## src/rtl/exe_stage.sv

```systemverilog
// -----------------------------------------------------------------------------
// exe_stage
//
// Execute stage of the 3-stage pipeline, directly downstream of decode.
// ADD/OR/AND/XOR complete in one cycle. MULT runs an iterative shift-add
// engine for DATA_WIDTH cycles while holding fetch/decode through `stall`.
// The register-file write port and the retiring PC are registered outputs.
//
// Optional build macro:
//   EXE_FWD_EN - forward the registered write-back value into operand A/B
//                when the immediately preceding instruction wrote the same
//                register (read-after-write bypass). Without it the operands
//                are always regA_data/regB_data and software must insert a
//                NOOP between dependent instructions.
//
// Parameters:
//   DATA_WIDTH - datapath width; must equal the `DATA_WIDTH macro in package.v
//   CNT_W      - multiply iteration counter width; 2**CNT_W > DATA_WIDTH
//
// Ports:
//   clock        in   pipeline clock
//   reset        in   synchronous, active-high
//   alu_fns_sel  in   0000 NOOP, 0001 ADD, 0011 OR, 0100 AND, 0101 XOR,
//                     0110 MULT; every other code behaves as NOOP
//   pc_exe       in   PC of the instruction being executed
//   regA_addr    in   rs1 address
//   regB_addr    in   rs2 address
//   regD_addr    in   rd address
//   regA_data    in   rs1 value, valid with alu_fns_sel
//   regB_data    in   rs2 value, valid with alu_fns_sel
//   wr_en        out  register-file write enable, one-cycle pulse (registered)
//   wr_addr      out  register-file write address (registered)
//   wr_data      out  register-file write data (registered)
//   pc_wb        out  PC of the retiring instruction (registered)
//   stall        out  combinational hold for fetch/decode
//
// Handshake: there is no valid/ready pair. Decode presents one instruction per
// cycle; whenever stall is high at the clock edge decode must keep presenting
// the same instruction. stall is low in the DONE cycle, so decode advances on
// that edge while the still-presented MULT is ignored by this stage.
//
// FSM state is held in `state` (IDLE/MUL/DONE) for debug visibility.
// -----------------------------------------------------------------------------
module exe_stage #(
  parameter int DATA_WIDTH = 32,
  parameter int CNT_W      = 6
) (
  input  logic                  clock,
  input  logic                  reset,
  input  logic [3:0]            alu_fns_sel,
  input  logic [DATA_WIDTH-1:0] pc_exe,
  input  logic [4:0]            regA_addr,
  input  logic [4:0]            regB_addr,
  input  logic [4:0]            regD_addr,
  input  logic [DATA_WIDTH-1:0] regA_data,
  input  logic [DATA_WIDTH-1:0] regB_data,
  output logic                  wr_en,
  output logic [4:0]            wr_addr,
  output logic [DATA_WIDTH-1:0] wr_data,
  output logic [DATA_WIDTH-1:0] pc_wb,
  output logic                  stall
);

  // Function select encodings
  localparam logic [3:0] FN_NOOP = 4'b0000;
  localparam logic [3:0] FN_ADD  = 4'b0001;
  localparam logic [3:0] FN_OR   = 4'b0011;
  localparam logic [3:0] FN_AND  = 4'b0100;
  localparam logic [3:0] FN_XOR  = 4'b0101;
  localparam logic [3:0] FN_MULT = 4'b0110;

  // FSM states
  localparam logic [1:0] IDLE = 2'b00;
  localparam logic [1:0] MUL  = 2'b01;
  localparam logic [1:0] DONE = 2'b10;

  logic [1:0]            state;

  // Decoded operation
  logic                  is_single;
  logic                  is_mult;

  // Effective operands (possibly forwarded)
  logic [DATA_WIDTH-1:0] op_a;
  logic [DATA_WIDTH-1:0] op_b;
  logic [DATA_WIDTH-1:0] alu_result;

  // Multiply engine
  logic [DATA_WIDTH-1:0] mcand;
  logic [DATA_WIDTH-1:0] mplier;
  logic [DATA_WIDTH-1:0] acc;
  logic [DATA_WIDTH-1:0] acc_next;
  logic [4:0]            mul_rd;
  logic [DATA_WIDTH-1:0] mul_pc;
  logic [CNT_W-1:0]      counter;

  // ---------------------------------------------------------------------------
  // Decode of the function select
  // ---------------------------------------------------------------------------
  always_comb begin
    is_single = 1'b0;
    is_mult   = 1'b0;
    case (alu_fns_sel)
      FN_ADD, FN_OR, FN_AND, FN_XOR: is_single = 1'b1;
      FN_MULT:                       is_mult   = 1'b1;
      default:                       ;  // FN_NOOP and undefined codes
    endcase
  end

  // ---------------------------------------------------------------------------
  // Operand selection
  // ---------------------------------------------------------------------------
`ifdef EXE_FWD_EN
  // The registered write port still carries the previous instruction's result
  // in the cycle the dependent instruction is here, so bypass it. The x0 check
  // is redundant with wr_en never firing for rd=0 but keeps the intent local.
  always_comb begin
    op_a = regA_data;
    op_b = regB_data;
    if (wr_en && (wr_addr == regA_addr) && (regA_addr != 5'd0)) begin
      op_a = wr_data;
    end
    if (wr_en && (wr_addr == regB_addr) && (regB_addr != 5'd0)) begin
      op_b = wr_data;
    end
  end
`else
  assign op_a = regA_data;
  assign op_b = regB_data;

  // Source addresses only matter for the bypass.
  logic addr_unused;
  assign addr_unused = ^{regA_addr, regB_addr};
`endif

  // ---------------------------------------------------------------------------
  // Single-cycle ALU
  // ---------------------------------------------------------------------------
  always_comb begin
    alu_result = '0;
    case (alu_fns_sel)
      FN_ADD:  alu_result = op_a + op_b;  // wraps modulo 2**DATA_WIDTH
      FN_OR:   alu_result = op_a | op_b;
      FN_AND:  alu_result = op_a & op_b;
      FN_XOR:  alu_result = op_a ^ op_b;
      default: alu_result = '0;
    endcase
  end

  // One shift-add step; the low DATA_WIDTH bits of the product are the same
  // for signed and unsigned operands, so no sign handling is needed.
  assign acc_next = acc + (mplier[0] ? mcand : '0);

  // stall is a function of state and the decoded select only (never wr_en),
  // which keeps it free of any combinational path through the write port.
  assign stall = (state == MUL) || ((state == IDLE) && is_mult);

  // ---------------------------------------------------------------------------
  // FSM, multiply engine and registered write port
  // ---------------------------------------------------------------------------
  always_ff @(posedge clock) begin
    if (reset) begin
      state   <= IDLE;
      wr_en   <= 1'b0;
      wr_addr <= '0;
      wr_data <= '0;
      pc_wb   <= '0;
      mcand   <= '0;
      mplier  <= '0;
      acc     <= '0;
      mul_rd  <= '0;
      mul_pc  <= '0;
      counter <= '0;
    end else begin
      case (state)
        IDLE: begin
          if (is_single) begin
            wr_en   <= (regD_addr != 5'd0);
            wr_addr <= regD_addr;
            wr_data <= alu_result;
            pc_wb   <= pc_exe;
          end else if (is_mult) begin
            mcand   <= op_a;
            mplier  <= op_b;
            acc     <= '0;
            mul_rd  <= regD_addr;
            mul_pc  <= pc_exe;
            counter <= CNT_W'(DATA_WIDTH);
            wr_en   <= 1'b0;
            state   <= MUL;
          end else begin
            // NOOP: retire the PC, leave address/data as they were
            wr_en <= 1'b0;
            pc_wb <= pc_exe;
          end
        end

        MUL: begin
          acc     <= acc_next;
          mcand   <= mcand << 1;
          mplier  <= mplier >> 1;
          counter <= counter - CNT_W'(1);
          if (counter == CNT_W'(1)) begin
            // Last step: acc_next already holds the full product
            wr_en   <= (mul_rd != 5'd0);
            wr_addr <= mul_rd;
            wr_data <= acc_next;
            pc_wb   <= mul_pc;
            state   <= DONE;
          end
        end

        DONE: begin
          // The MULT still presented by decode this cycle is the one that
          // just finished; it is dropped here.
          wr_en <= 1'b0;
          state <= IDLE;
        end

        default: begin
          wr_en <= 1'b0;
          state <= IDLE;
        end
      endcase
    end
  end

endmodule

```

## config.mk

```make
export PLATFORM = ihp-sg13g2
export DESIGN_NAME = exe_stage
export DESIGN_NICKNAME = d
export VERILOG_FILES = /design/src/rtl/exe_stage.sv
export SDC_FILE = /design/constraint.sdc
export NUM_CORES = 1
export LEC_CHECK = 0
export BUFFER_PORTS_ARGS = -buffer_cell sg13g2_buf_2
export CORE_AREA = 25 25 258 261
export DETAILED_ROUTE_END_ITERATION = 16
export DIE_AREA = 0 0 283 286
export HOLD_SLACK_MARGIN = 0.02
export PLACE_DENSITY = 0.78
export SLEW_MARGIN = 5
export SYNTH_ARGS = -nofsm -noshare
export SYNTH_HDL_FRONTEND = slang
export SYNTH_SLANG_ARGS = --single-unit
```

## constraint.sdc

```tcl
create_clock -name clock -period 2.4 [get_ports clock]
set_clock_uncertainty 0.2 [all_clocks]
set_input_delay 0.36 -clock clock [delete_from_list [all_inputs] [get_ports clock]]
set_output_delay 0.36 -clock clock [all_outputs]
set_load 0.02 [all_outputs]
```

==> results of run 1 <==
## worst max path at each step
stage / start / end / slack (ps)
3_3_place_gp: regA_data[4] / wr_data[24] / -320
2_1_floorplan: mcand[1] / wr_data[30] / -190
3_5_place_dp: regA_data[4] / wr_data[24] / -390
4_1_cts: acc[1] / wr_data[30] / -150
5_1_grt: mcand[7] / acc[30] / -390
6_report: mcand[1] / wr_data[30] / -220
## state kept, by name, summed over array words and instances (netlist names)
name / count
acc: 32
counter: 6
mcand: 32
mplier: 32
mul_pc: 32
mul_rd: 5
pc_wb: 32
state: 2
wr_addr: 5
wr_data: 32
wr_en: 1
## worst reg2reg max path, stage delays in order (launching register included)
cell and delay [ps]:
dfrbpq_2 180, or2_1 120, a221oi_1 190, o21ai_1 130, buf_2 120, buf_2 80
a21oi_2 80, or4_2 110, nand3_1 100, buf_2 100, a21oi_2 120, o21ai_1 100
o21ai_1 180, a221oi_1 150, nor3_2 190, mux2_2 230, nor4_2 110
## metrics by stage
stage          std cells  setup TNS (ps)  area [um2]  power (mW)
2_1_floorplan       2516            -319       31100        5.77
3_3_place_gp        2861           -4010       33300        6.12
3_5_place_dp        2861           -6330       33300        6.16
4_1_cts             2935           -1760       35500        9.14
5_1_grt             2965          -10700       36000        9.45
6_report            2965           -4350       36000        9.18
## power by group
group / switching, mW / internal (mW) / total (mW)
registers: 0.0647 / 4.94 / 5.01
clock network: 1.09 / 1.90 / 2.99
logic: 0.731 / 0.460 / 1.19
total: 1.88 / 7.30 / 9.18
## routing by layer
metal | vias to the layer above | global-route usage, % | routed length (um)
Metal3 | 875 | 16.9 | 30200
Metal4 | 14 | 0.740 | 5860
Metal1 | 8988 | - | -
Metal2 | 8126 | 30.1 | 38500
Metal5 | - | 0 | 74
## logic make-up after synthesis
group | Yosys count
buffers and inverters | 353
XOR/XNOR | 105
flip-flops | 211
AO/OA/AOI/OAI | 638
multiplexers | 11
other | 1
AND/OR/NAND/NOR | 987
## cells in the final DEF, fill, tap and decap left out, drive strengths merged
cell type,Yosys,routed
a21o,32,32
a21oi,348,348
a221oi,31,31
a22oi,32,32
and2,55,55
and3,8,8
and4,8,8
buf,300,725
dfrbpq,211,211
dlygate4sd3,0,24
inv,53,53
mux2,11,11
nand2,402,402
nand2b,34,34
nand3,82,82
nand3b,13,13
nand4,13,13
nor2,237,237
nor2b,18,18
nor3,59,59
nor4,26,26
o21ai,195,195
or2,13,13
or3,15,15
or4,4,4
tiehi,1,211
xnor2,76,76
xor2,29,29
## final cells by class
cell class | count | area [um2]
Clock buffer | 34 | 1430
Multi-Input combinational cell | 1741 | 16400
Tie cell | 211 | 1530
Sequential cell | 211 | 10300
Inverter | 53 | 298
Fill cell | 2894 | 18500
Timing Repair Buffer | 715 | 6020
## repair_timing
item,CTS,global route
pin swaps,56,60
resized for setup,41,47
gates cloned,0,0
setup buffers,21,35
hold buffers,21,3
endpoints found under the hold margin,21,3
setup endpoints to repair,32,37
==> flow_results.org, run 1 <==
** Floorplan
- Placeable core region :: 54400 um2
- From bottom edge to top edge, the die measures 286 um.
- The initial utilization of the core area, before any placement, comes to 54.0%.
- Number of top-level design ports :: 188
- In this run the core area contains 62 standard-cell rows.
- The die covers 80900 um2.
- Taps Inserted :: 0
- In this run the horizontal extent of the chip is 283 um.

** Power and ir drop
- Pleak :: 1330 nW
- Peak supply drop :: 0.00844 V
- In this run the power density over the cells is 255 nW/um2.

** Global routing
- Vias in the first global route :: 17100
- The initial antenna violation count is 0.
- For this run, the total global-route usage over all layers was measured as 11.6%.
- The first global-routing pass estimated 113000 um of wire.
- Entering global routing, the biggest net connects 9 pins.
- Remaining global-route overflow :: 0

** Synth
- nand2_1 is the most common cell in the netlist.
- Fraction of the mapped netlist area in compound gates :: 20.9%
- Sequential-to-total area share from yosys stat :: 35.1%
- Mean cell area of the mapped netlist :: 12.8 um2
- Most frequent cells after synthesis :: nand2_1, a21oi_1, buf_1
- Top FF cell, synth :: dfrbpq_1
- Simple-gate share of the synthesized area :: 27.5%
- Fraction of synthesized cell area in xor and xnor cells :: 5.18%
- Combinational family with the most area after synthesis :: simple AND/OR/NAND/NOR gates
- #FFs+latches synth :: 211
- By area the synthesized netlist is led by dfrbpq_1, a21oi_1, nand2_1.
- After synthesis, the share of cell area in mux cells is 0.697%.
- Cell count after synthesis :: 2306
- Cell type contributing the most total cell area after synthesis :: dfrbpq_1
- Count of yosys warnings during synthesis :: 1
- Area of the mapped netlist :: 29400 um2
- Counting distinct cell types in the post-synthesis netlist gives 42.
- After synthesis, the largest area contributor takes up 35.1% of total cell area.

** CTS
- After clock tree synthesis, the clock-pin slew on the worst setup and hold paths is 30 ps.
- Clock tree synthesis selected as its root buffer the cell buf_8.
- The H-tree was split into 2 levels.
- Buffers inserted during clock tree synthesis total 32.
- CTS saw 211 sinks.
- Max clock buf depth :: 3
- Clock latency on the worst-skew pair :: 320 ps
- Clock tree from TritonCTS :: done

** Hold path
- Hold path start :: pc_exe[7]
- The path with the worst hold slack has its endpoint at mul_pc[7].
- The tightest min-delay check is of the in -> reg type.
- Along the worst hold path, the cell count comes to 3.

** Detailed routing
- In the routed design, unresolved DRC markers number 0.
- Using the TritonRoute via totals, the vias-per-cell ratio works out to 6.07.
- Count of routing violations after the opening detailed-route iteration :: 1564
- Detailed routing inserted a total of 18000 vias.
- DRT Pass-1 Iters :: 5
- Sum of routed wire length over all layers :: 74600 um
- Number of routed nets with antenna violations :: 0
- Dividing the detail-routed wire length by the instance count gives 25.2 um.

** STA
- Setup slack on the critical path of the routed design comes to -216 ps.
- The max-fanout violation count was 0.
- Hold_ws :: 47.2 ps
- Setup violations remaining at the end of the flow were counted as 35.
- Setup repair after global routing could not meet its margin everywhere.
- Number of hold violations in the final report :: 0
- Worst-case headroom to the max-slew limit :: 82.7%
- Based on the critical path, the design can be clocked at up to 0.382 GHz.
- Period utilization :: 109%
- For the pin with the worst max-slew slack, the measured transition is 433 ps.
- Max-slew violations :: 0
- Counting I/O delays and the setup requirement, the final critical path takes 2620 ps.

** Layout
- Final Core Density :: 66.1%
- After the last flow step, the layout net total stands at 3082.
- Diode count :: 0
- Share of post-route cells with drive strength above 1 :: 12.1%
- Relative to the synthesized area, the layout overhead comes to 22.3%.

** Setup path
- Count of cell instances traversed by the critical path :: 16
- Data on the critical path is required at its endpoint by 2380 ps.
- On the critical path the largest part of the delay comes from compound AO/OA/AOI/OAI gates.
- Register-to-register setup slack :: -220 ps
- The critical path contains buffers and inverters numbering 3 combined.
- FF-to-FF End :: wr_data[30]
- In this run the critical register-to-register path is launched from mcand[1].
- In this design, the stage delay of the slowest critical-path cell is 230 ps.
- Setup crit end kind :: flop
- Cell-by-cell trace of the critical path :: or2_1, a221oi_1, o21ai_1, buf_2, buf_2, a21oi_2, or4_2, nand3_1, buf_2, a21oi_2, o21ai_1, o21ai_1, a221oi_1, nor3_2, mux2_2, nor4_2
- STA classifies the critical path startpoint as a flop.
- Category of the critical setup timing path :: reg -> reg
- Along the worst path, the maximum fanout reaches 5.
- Arrival time of the worst setup path :: 2600 ps
- For the worst flop-to-flop path, the logic depth is 16.
- The slowest stage of the critical path belongs to the cell mux2_2.

** Placed design
- Hpwl dp :: 59300 um
- Weighted congestion at the end of routability-driven global placement :: 0.526
- Input/output buffers :: 177
- DP Worst Slack :: -387 ps

** Run status
- Outcome :: complete, but fails checks
- The final reports fail on negative setup slack.

** Flow run
- Number of violations of the max-capacitance limit :: 0
Power figures use the tool's default switching activity.
==> inputs of run 2 (changes only) <==
- CORE_AREA: 25 25 258 261 -> 25 25 282 285
- DIE_AREA: 0 0 283 286 -> 0 0 307 310
- PLACE_DENSITY: 0.78 -> 0.66
- SLEW_MARGIN: 5 -> 20
==> run 2 against run 1 <==
  * The flow still finishes with violations (negative setup slack)
  * Sequential power about the same
  * Design area rose by 1.1%
  * Maximum frequency barely moved
  * Register-to-register slack about the same
  * Final cell count rose by 0.74%
  * Sequential cell count unchanged
  * Worst hold slack improved by 1.9 ps
  * Critical path depth increased by 1
  * Critical endpoint is now acc[20]
  * Highest routed layer unchanged
==> flow_results.org, run 2 (synthesized netlist as in run 1, its figures left out) <==
** STA
- Worst Tran Pin Value :: 491 ps
- Final-report setup violation count :: 31
- Number of hold violations in the final report :: 0
- The routed design could run at a clock period as short as 2610 ps.
- Minimum setup slack in the final design :: -214 ps
- RSZ-0062 raised after global routing :: yes
- Period utilization :: 109%
- Highest achievable clock rate :: 0.383 GHz
- Worst-case headroom to the max-slew limit :: 80.4%
- The number of slew-limit violations in the final report came to 0.
- For the final routed database, the setup TNS stands at -3840 ps.
- Max-fanout violation count :: 0

** Power and ir drop
- Ratio of total power to cell area :: 253 nW/um2
- Across the VDD grid, the largest voltage drop is 0.00569 V.
- Power Total :: 9.20 mW
- The analysis attributes to cell leakage a power of 2020 nW.

** Run status
- The final reports fail on negative setup slack.
- Outcome :: complete, but fails checks

** Layout
- Leaving out fill and tap cells, the most frequent cell in the layout is buf_1.
- P&R area growth vs syn :: 23.7%
- Share of post-route cells with drive strength above 1 :: 12.7%
- For this run, the post-layout net count is 3104.
- The number of antenna diodes in the final layout is 0.
- In the layout the commonest cells are buf_1, nand2_1, a21oi_1.
- Excluding fillers, the count of instances in the completed layout stands at 2987.

** Global routing
- Entering global routing, the biggest net connects 9 pins.
- After global routing the overflow that remains totals 0.
- The initial antenna violation count came to 0.
- The via count of the first global-routing pass came to 17300.
- Global-route wire length before repair :: 117000 um
- Global routing consumed, over all layers together, 10.2% of the routing resources.

** Detailed routing
- Count of routing violations after the opening detailed-route iteration :: 1250
- Sum of routed wire length over all layers :: 75400 um
- The first TritonRoute pass finished after 5 iterations.
- Count of vias placed by the detailed router :: 17600
- After detailed routing, the number of remaining DRC violations is 0.
- After detailed routing, the number of vias per cell comes to 5.91.
- After detailed routing, the average wire length per cell comes to 25.2 um.
- Number of routed nets with antenna violations :: 0

** Setup path
- Data required, critical path :: 2410 ps
- Setup crit end kind :: flop
- STA classifies the critical path startpoint as a flop.
- Crit Path Max Fanout :: 6
- Arrival time of the worst setup path :: 2620 ps
- The most critical setup path has its startpoint at mcand[7].
- In this run the critical register-to-register path is launched from mcand[7].
- The setup check on the worst reg-to-reg path leaves a slack of -210 ps.
- Category of the critical setup timing path :: reg -> reg

** Flow run
- Number of violations of the max-capacitance limit :: 0

** Placed design
- Weighted congestion at the end of routability-driven global placement :: 0.535
- Input/output buffers :: 177
- Hpwl dp :: 60500 um
- Counting tap cells, the placed design contains a total of 2873 instances.
- DP Worst Slack :: -372 ps

** Floorplan
- The floorplan has 68 rows.
- Taps Inserted :: 0
- Initial Util :: 44.7%
- 188 I/O pins were placed.
- From left edge to right edge, the die measures 307 um.
- The floorplan step set the die height to 310 um.
- DIE AREA :: 95200 um2
- The region available for standard cell placement spans 65900 um2.

** CTS
- Clock latency on the worst-skew pair :: 320 ps
- Reg clk slew, reported paths :: 30 ps
- Cell at the root of the clock tree :: buf_8
- TritonCTS built the clock tree.
- The clock passes through at most 3 buffers.
- TritonCTS created 32 clock buffers.
- Sink count of the clock tree :: 211
- The H-tree generated during clock tree synthesis spans 2 levels.

** Hold path
- Hold path start :: pc_exe[5]
- Worst min-delay path class :: in -> reg
run 2: changes by cell type in the layout (fill, tap and decap cells not counted), sizes merged:
cell,previous run,this run
dlygate4sd3,24,36
buf,725,735
run 2: worst max-delay path, cell delays in order (launching register included):
cell and delay (ps):
dfrbpq_1 240, nor2b_1 140, a22oi_1 100, buf_1 80
buf_1 60, o21ai_1 120, nand3_1 150, or4_2 240
nand4_1 110, buf_1 110, a21oi_2 60, a22oi_1 170
nor4_2 70, nor4_2 120, buf_2 130, xnor2_1 100
mux2_1 180, or3_1 120
run 2: power breakdown:
group | switching [mW] | internal [mW]
clock | 1.09 | 1.90
combinational | 0.733 | 0.473
sequential | 0.0636 | 4.94
total | 1.88 | 7.31
run 2: metrics by stage:
| step | hold WS, ps | area, um2 | util [%] |
|---|---|---|---|
| final | 49.0 | 36400 | 55.2 |
| after global routing | 25.9 | 36400 | 55.2 |
| after CTS | 23.0 | 35900 | 54.5 |
| after detailed placement | 86.1 | 33400 | 50.7 |
| after global placement | 79.9 | 33400 | 50.7 |
| after floorplan | 77.7 | 31100 | - |
run 2: worst paths after layout:
kind,endpoint,depth (start not counted)
setup / recovery,acc[20],17
hold / removal,mul_pc[5],3
setup reg to reg,acc[20],17
hold reg to reg,wr_data[19],2
run 2: layout make-up:
cell class                 instances  area, um2
sequential                       211      10300
fill                            3850      29500
inverter                          53        296
tie                              211       1530
clock buffer                      34       1430
timing repair buffer             737       6400
multi-input combinational       1741      16400
run 2: timing repair:
action | in CTS | in global routing
pin swaps | 44 | 75
endpoints found under the setup margin | 34 | 42
hold buffers | 36 | 0
setup buffers | 28 | 41
gates resized for setup | 35 | 67
hold endpoints to repair | 36 | 0
run 2: layer usage:
metal	routed length, um	track usage [%]	up-vias
Metal5	66	0	-
Metal4	5140	0.585	10
Metal3	30800	15.1	651
Metal2	39400	26.1	7976
Metal1	-	-	9011
==> inputs of run 3 (changes only) <==
- ABC_AREA: default -> 1
- CAP_MARGIN: default -> 25
- CORE_AREA: 25 25 282 285 -> 25 25 239 242
- DIE_AREA: 0 0 307 310 -> 0 0 264 267
- PLACE_DENSITY: 0.66 -> 0.77
==> run 3 against run 2 <==
  * The run still ends with negative setup slack unresolved
  * Global-route usage increased by 2.0 points
  * Via count decreased by 11%
  * First-iteration DRC count decreased by 5.6%
  * Sequential share of layout area increased by 3.9 points
  * Critical path type unchanged
  * Critical endpoint is now acc[31]
  * Largest cell class unchanged
  * Highest routed layer unchanged
==> flow_results.org, run 3 <==
** Run status
- The flow ran to the end, but the final reports show violations.
- Violations in the final reports :: negative setup slack

** Hold path
- Hold path start :: reset
- The tightest min-delay check is of the in -> reg type.
- The worst hold path was traced through 2 stages.
- End of the worst hold path :: acc[6]

** Power and ir drop
- For this design the ratio of total power to cell area is 284 nW/um2.
- Pleak :: 1060 nW
- Peak supply drop :: 0.00794 V
- Total power for the finished layout comes to 9.10 mW.

** Floorplan
- DIE AREA :: 70500 um2
- Measured along the y axis, the die boundary spans 267 um.
- Number of top-level design ports :: 188
- Row generation in the floorplan step produced 57 rows.
- For this floorplan the total number of well-tap instances is 0.
- DIE WIDTH :: 264 um
- Initial Util :: 51.9%
- Placeable core region :: 45900 um2

** STA
- The number of slew-limit violations in the final report was 0.
- Number of hold violations in the final report :: 0
- Setup repair after global routing could not meet its margin everywhere.
- Final-report setup violation count :: 43
- Across all hold checks on the routed design, the worst slack comes to 43.0 ps.
- Counting I/O delays and the setup requirement, the final critical path takes 3220 ps.
- Setup Total Neg Slack :: -20410 ps
- Worst Tran Pin Value :: 397 ps
- In the post-route analysis, the smallest setup slack over all paths is -824 ps.
- In this run the tightest slew margin relative to its limit is 84.2%.
- Highest achievable clock rate :: 0.310 GHz
- After layout, the worst path uses 134% of the clock period.
- Max-fanout violation count :: 0

** Setup path
- In this run the register-to-register setup slack is -820 ps.
- Critical-path cell with the highest stage delay :: dfrbpq_2
- The worst register-to-register path ends at acc[31].
- Cell repeated most along the worst path :: nand2_2
- Data required, critical path :: 2380 ps
- The number of cells on the worst reg-to-reg path is 36.
- For the worst setup path, the data arrival time is 3210 ps.
- The worst setup path is launched from a flop.
- The worst setup path is captured at a flop.
- The worst register-to-register path begins at mplier[0].
- Of all nets on the critical path, the largest fanout is 5.
- By startpoint and endpoint, the worst setup path is classified as reg -> reg.
- For this run, the slowest stage of the critical path takes 220 ps.

** Detailed routing
- Number of routed nets with antenna violations :: 0
- Count of vias placed by the detailed router :: 15700
- Count of routing violations after the opening detailed-route iteration :: 1180
- Residual DRC :: 0
- Using the TritonRoute via totals, the vias-per-cell ratio works out to 5.87.
- Sum of routed wire length over all layers :: 64900 um
- Dividing the detail-routed wire length by the instance count gives 24.3 um.
- DRT Pass-1 Iters :: 5

** Synth
- The mapped netlist covers 23800 um2.
- Number of distinct library cell variants in the gate-level netlist after synthesis :: 31
- The commonest cells after synthesis are a21oi_1, dfrbpq_1, o21ai_1.
- Area share of the leading cell type in the synthesized netlist :: 43.3%
- Counting flops and latches in the post-synthesis netlist gives 211.
- Ranked by total cell area, the synthesized netlist is headed by dfrbpq_1, a21oi_1, o21ai_1.
- Cell count after synthesis :: 1831
- Averaged over all synthesized cells, the footprint is 13.0 um2.
- For this run, the number of Yosys warnings is 1.
- Dominant cell by count in the synthesized netlist :: a21oi_1
- Cell type contributing the most total cell area after synthesis :: dfrbpq_1
- Sequential-to-total area share from yosys stat :: 43.3%
- Among all flip-flop cells after synthesis, the most frequent one is dfrbpq_1.

** Placed design
- Weighted congestion at the end of routability-driven global placement :: 0.538
- After legalization and detailed placement, the total HPWL measured 47200 um.
- Placed insts :: 2502
- During placement, the flow inserted port buffers numbering 177.

** CTS
- Cell at the root of the clock tree :: buf_8
- Clock tree from TritonCTS :: done
- Clock latency on the worst-skew pair, taken at its later pin, is 310 ps.
- The clock drives 211 sinks.
- Max clock buf depth :: 3
- Number of CTS-inserted buffers :: 32
- Clock-pin slew was measured on the worst setup and hold paths at 30 ps.
- The H-tree was split into 2 levels.

** Global routing
- The initial antenna violation count was 0.
- Global routing consumed, over all layers together, 12.1% of the routing resources.
- Global routing finished with a remaining overflow of 0.
- Entering global routing, the biggest net connects 9 pins.
- The first global-routing pass estimated 102000 um of wire.
- The via count of the first global-routing pass is 15400.

** Layout
- Commonest non-fill, non-tap cell in the layout :: buf_1
- From synthesis to final layout, the design area changed by 34.3%.
- Share of post-route cells with drive strength above 1 :: 13.5%
- Non-filler cells in the finished layout :: 2675
- The multi-input combinational cells in the finished layout cover a total of 11900 um2.
- The number of antenna diodes in the final layout is 0.
- Area used by sequential logic in the layout :: 10300 um2
- In the layout the commonest cells are buf_1, a21oi_1, tiehi.
- Final Core Density :: 69.7%
- The final layout contains 2792 nets.
- Number of fillers in the final layout :: 2243

** Flow run
- Number of violations of the max-capacitance limit :: 0
==> run 3: cell types whose count changed in the layout (fill, tap and decap cells not counted), moves of 26 or more <==
cell / before / now
a21oi_1: 318 / 357
a22oi_1: 32 / 6
and2_1: 52 / 7
buf_1: 449 / 494
buf_2: 233 / 206
dlygate4sd3_1: 36 / 0
inv_1: 51 / 193
nand2_1: 396 / 161
nand2_2: 6 / 53
nor2_1: 227 / 184
nor2b_1: 17 / 63
xnor2_1: 76 / 7
xor2_1: 29 / 3
==> run 3: worst max-delay path, delay by kind of cell (launching register included) <==
kind,cells,cell delay (ps)
AOI/OAI and AO/OA,2,150
buffers and inverters,4,420
DFF,1,220
and+or+nand+nor,30,2090
==> run 3: worst max-delay path by stage <==
| stage | from | endpoint | slack, ps | cells past startpoint |
|---|---|---|---|---|
| finish | mplier[0] | acc[31] | -820 | 36 |
| CTS | mplier[0] | wr_data[30] | -490 | 32 |
| floorplan | regA_data[1] | wr_data[31] | -390 | 35 |
| global route | mplier[0] | acc[31] | -1050 | 35 |
| detailed placement | regB_data[2] | wr_data[31] | -730 | 35 |
| global placement | regA_data[2] | wr_data[30] | -640 | 34 |
==> run 3: layer usage <==
metal	global-route usage [%]	wire length (um)
Metal4	1.98	5720
Metal5	0	156
Metal2	30.2	32200
Metal3	17.7	26800
==> run 3: per-stage QoR <==
stage,setup WS (ps),cell area (um2)
2_1_floorplan,-388,25400
3_3_place_gp,-644,29100
3_5_place_dp,-726,29100
4_1_cts,-493,32500
5_1_grt,-1050,32000
6_report,-824,32000
==> run 3: final cells by class <==
type                            instances  share of cell area, %
Timing Repair Buffer                  711                   17.9
Clock buffer                           34                   4.48
Sequential cell                       211                   32.3
Multi-Input combinational cell       1308                   37.1
Inverter                              200                   3.44
Tie cell                              211                   4.78
==> run 3: cells by family after synthesis <==
| logic type | after synthesis | synth area share [%] |
|---|---|---|
| AO/OA/AOI/OAI | 633 | 24.7 |
| XOR/XNOR | 10 | 0.609 |
| flip-flops | 211 | 43.3 |
| AND/OR/NAND/NOR | 665 | 23.2 |
| other | 1 | 0.0304 |
| buffers and inverters | 311 | 8.10 |
==> run 3: what timing repair did <==
item                                    in CTS  in global routing
hold buffers                                 0                  0
endpoints found under the setup margin      32                 50
pin swaps                                   22                 39
gates resized for setup                     43                 55
setup buffers                              248                 38
==> run 3: where the power goes <==
group / internal, mW / switching [mW]
Clock: 1.90 / 1.08
Combinational: 0.406 / 0.644
Sequential: 5.00 / 0.0723
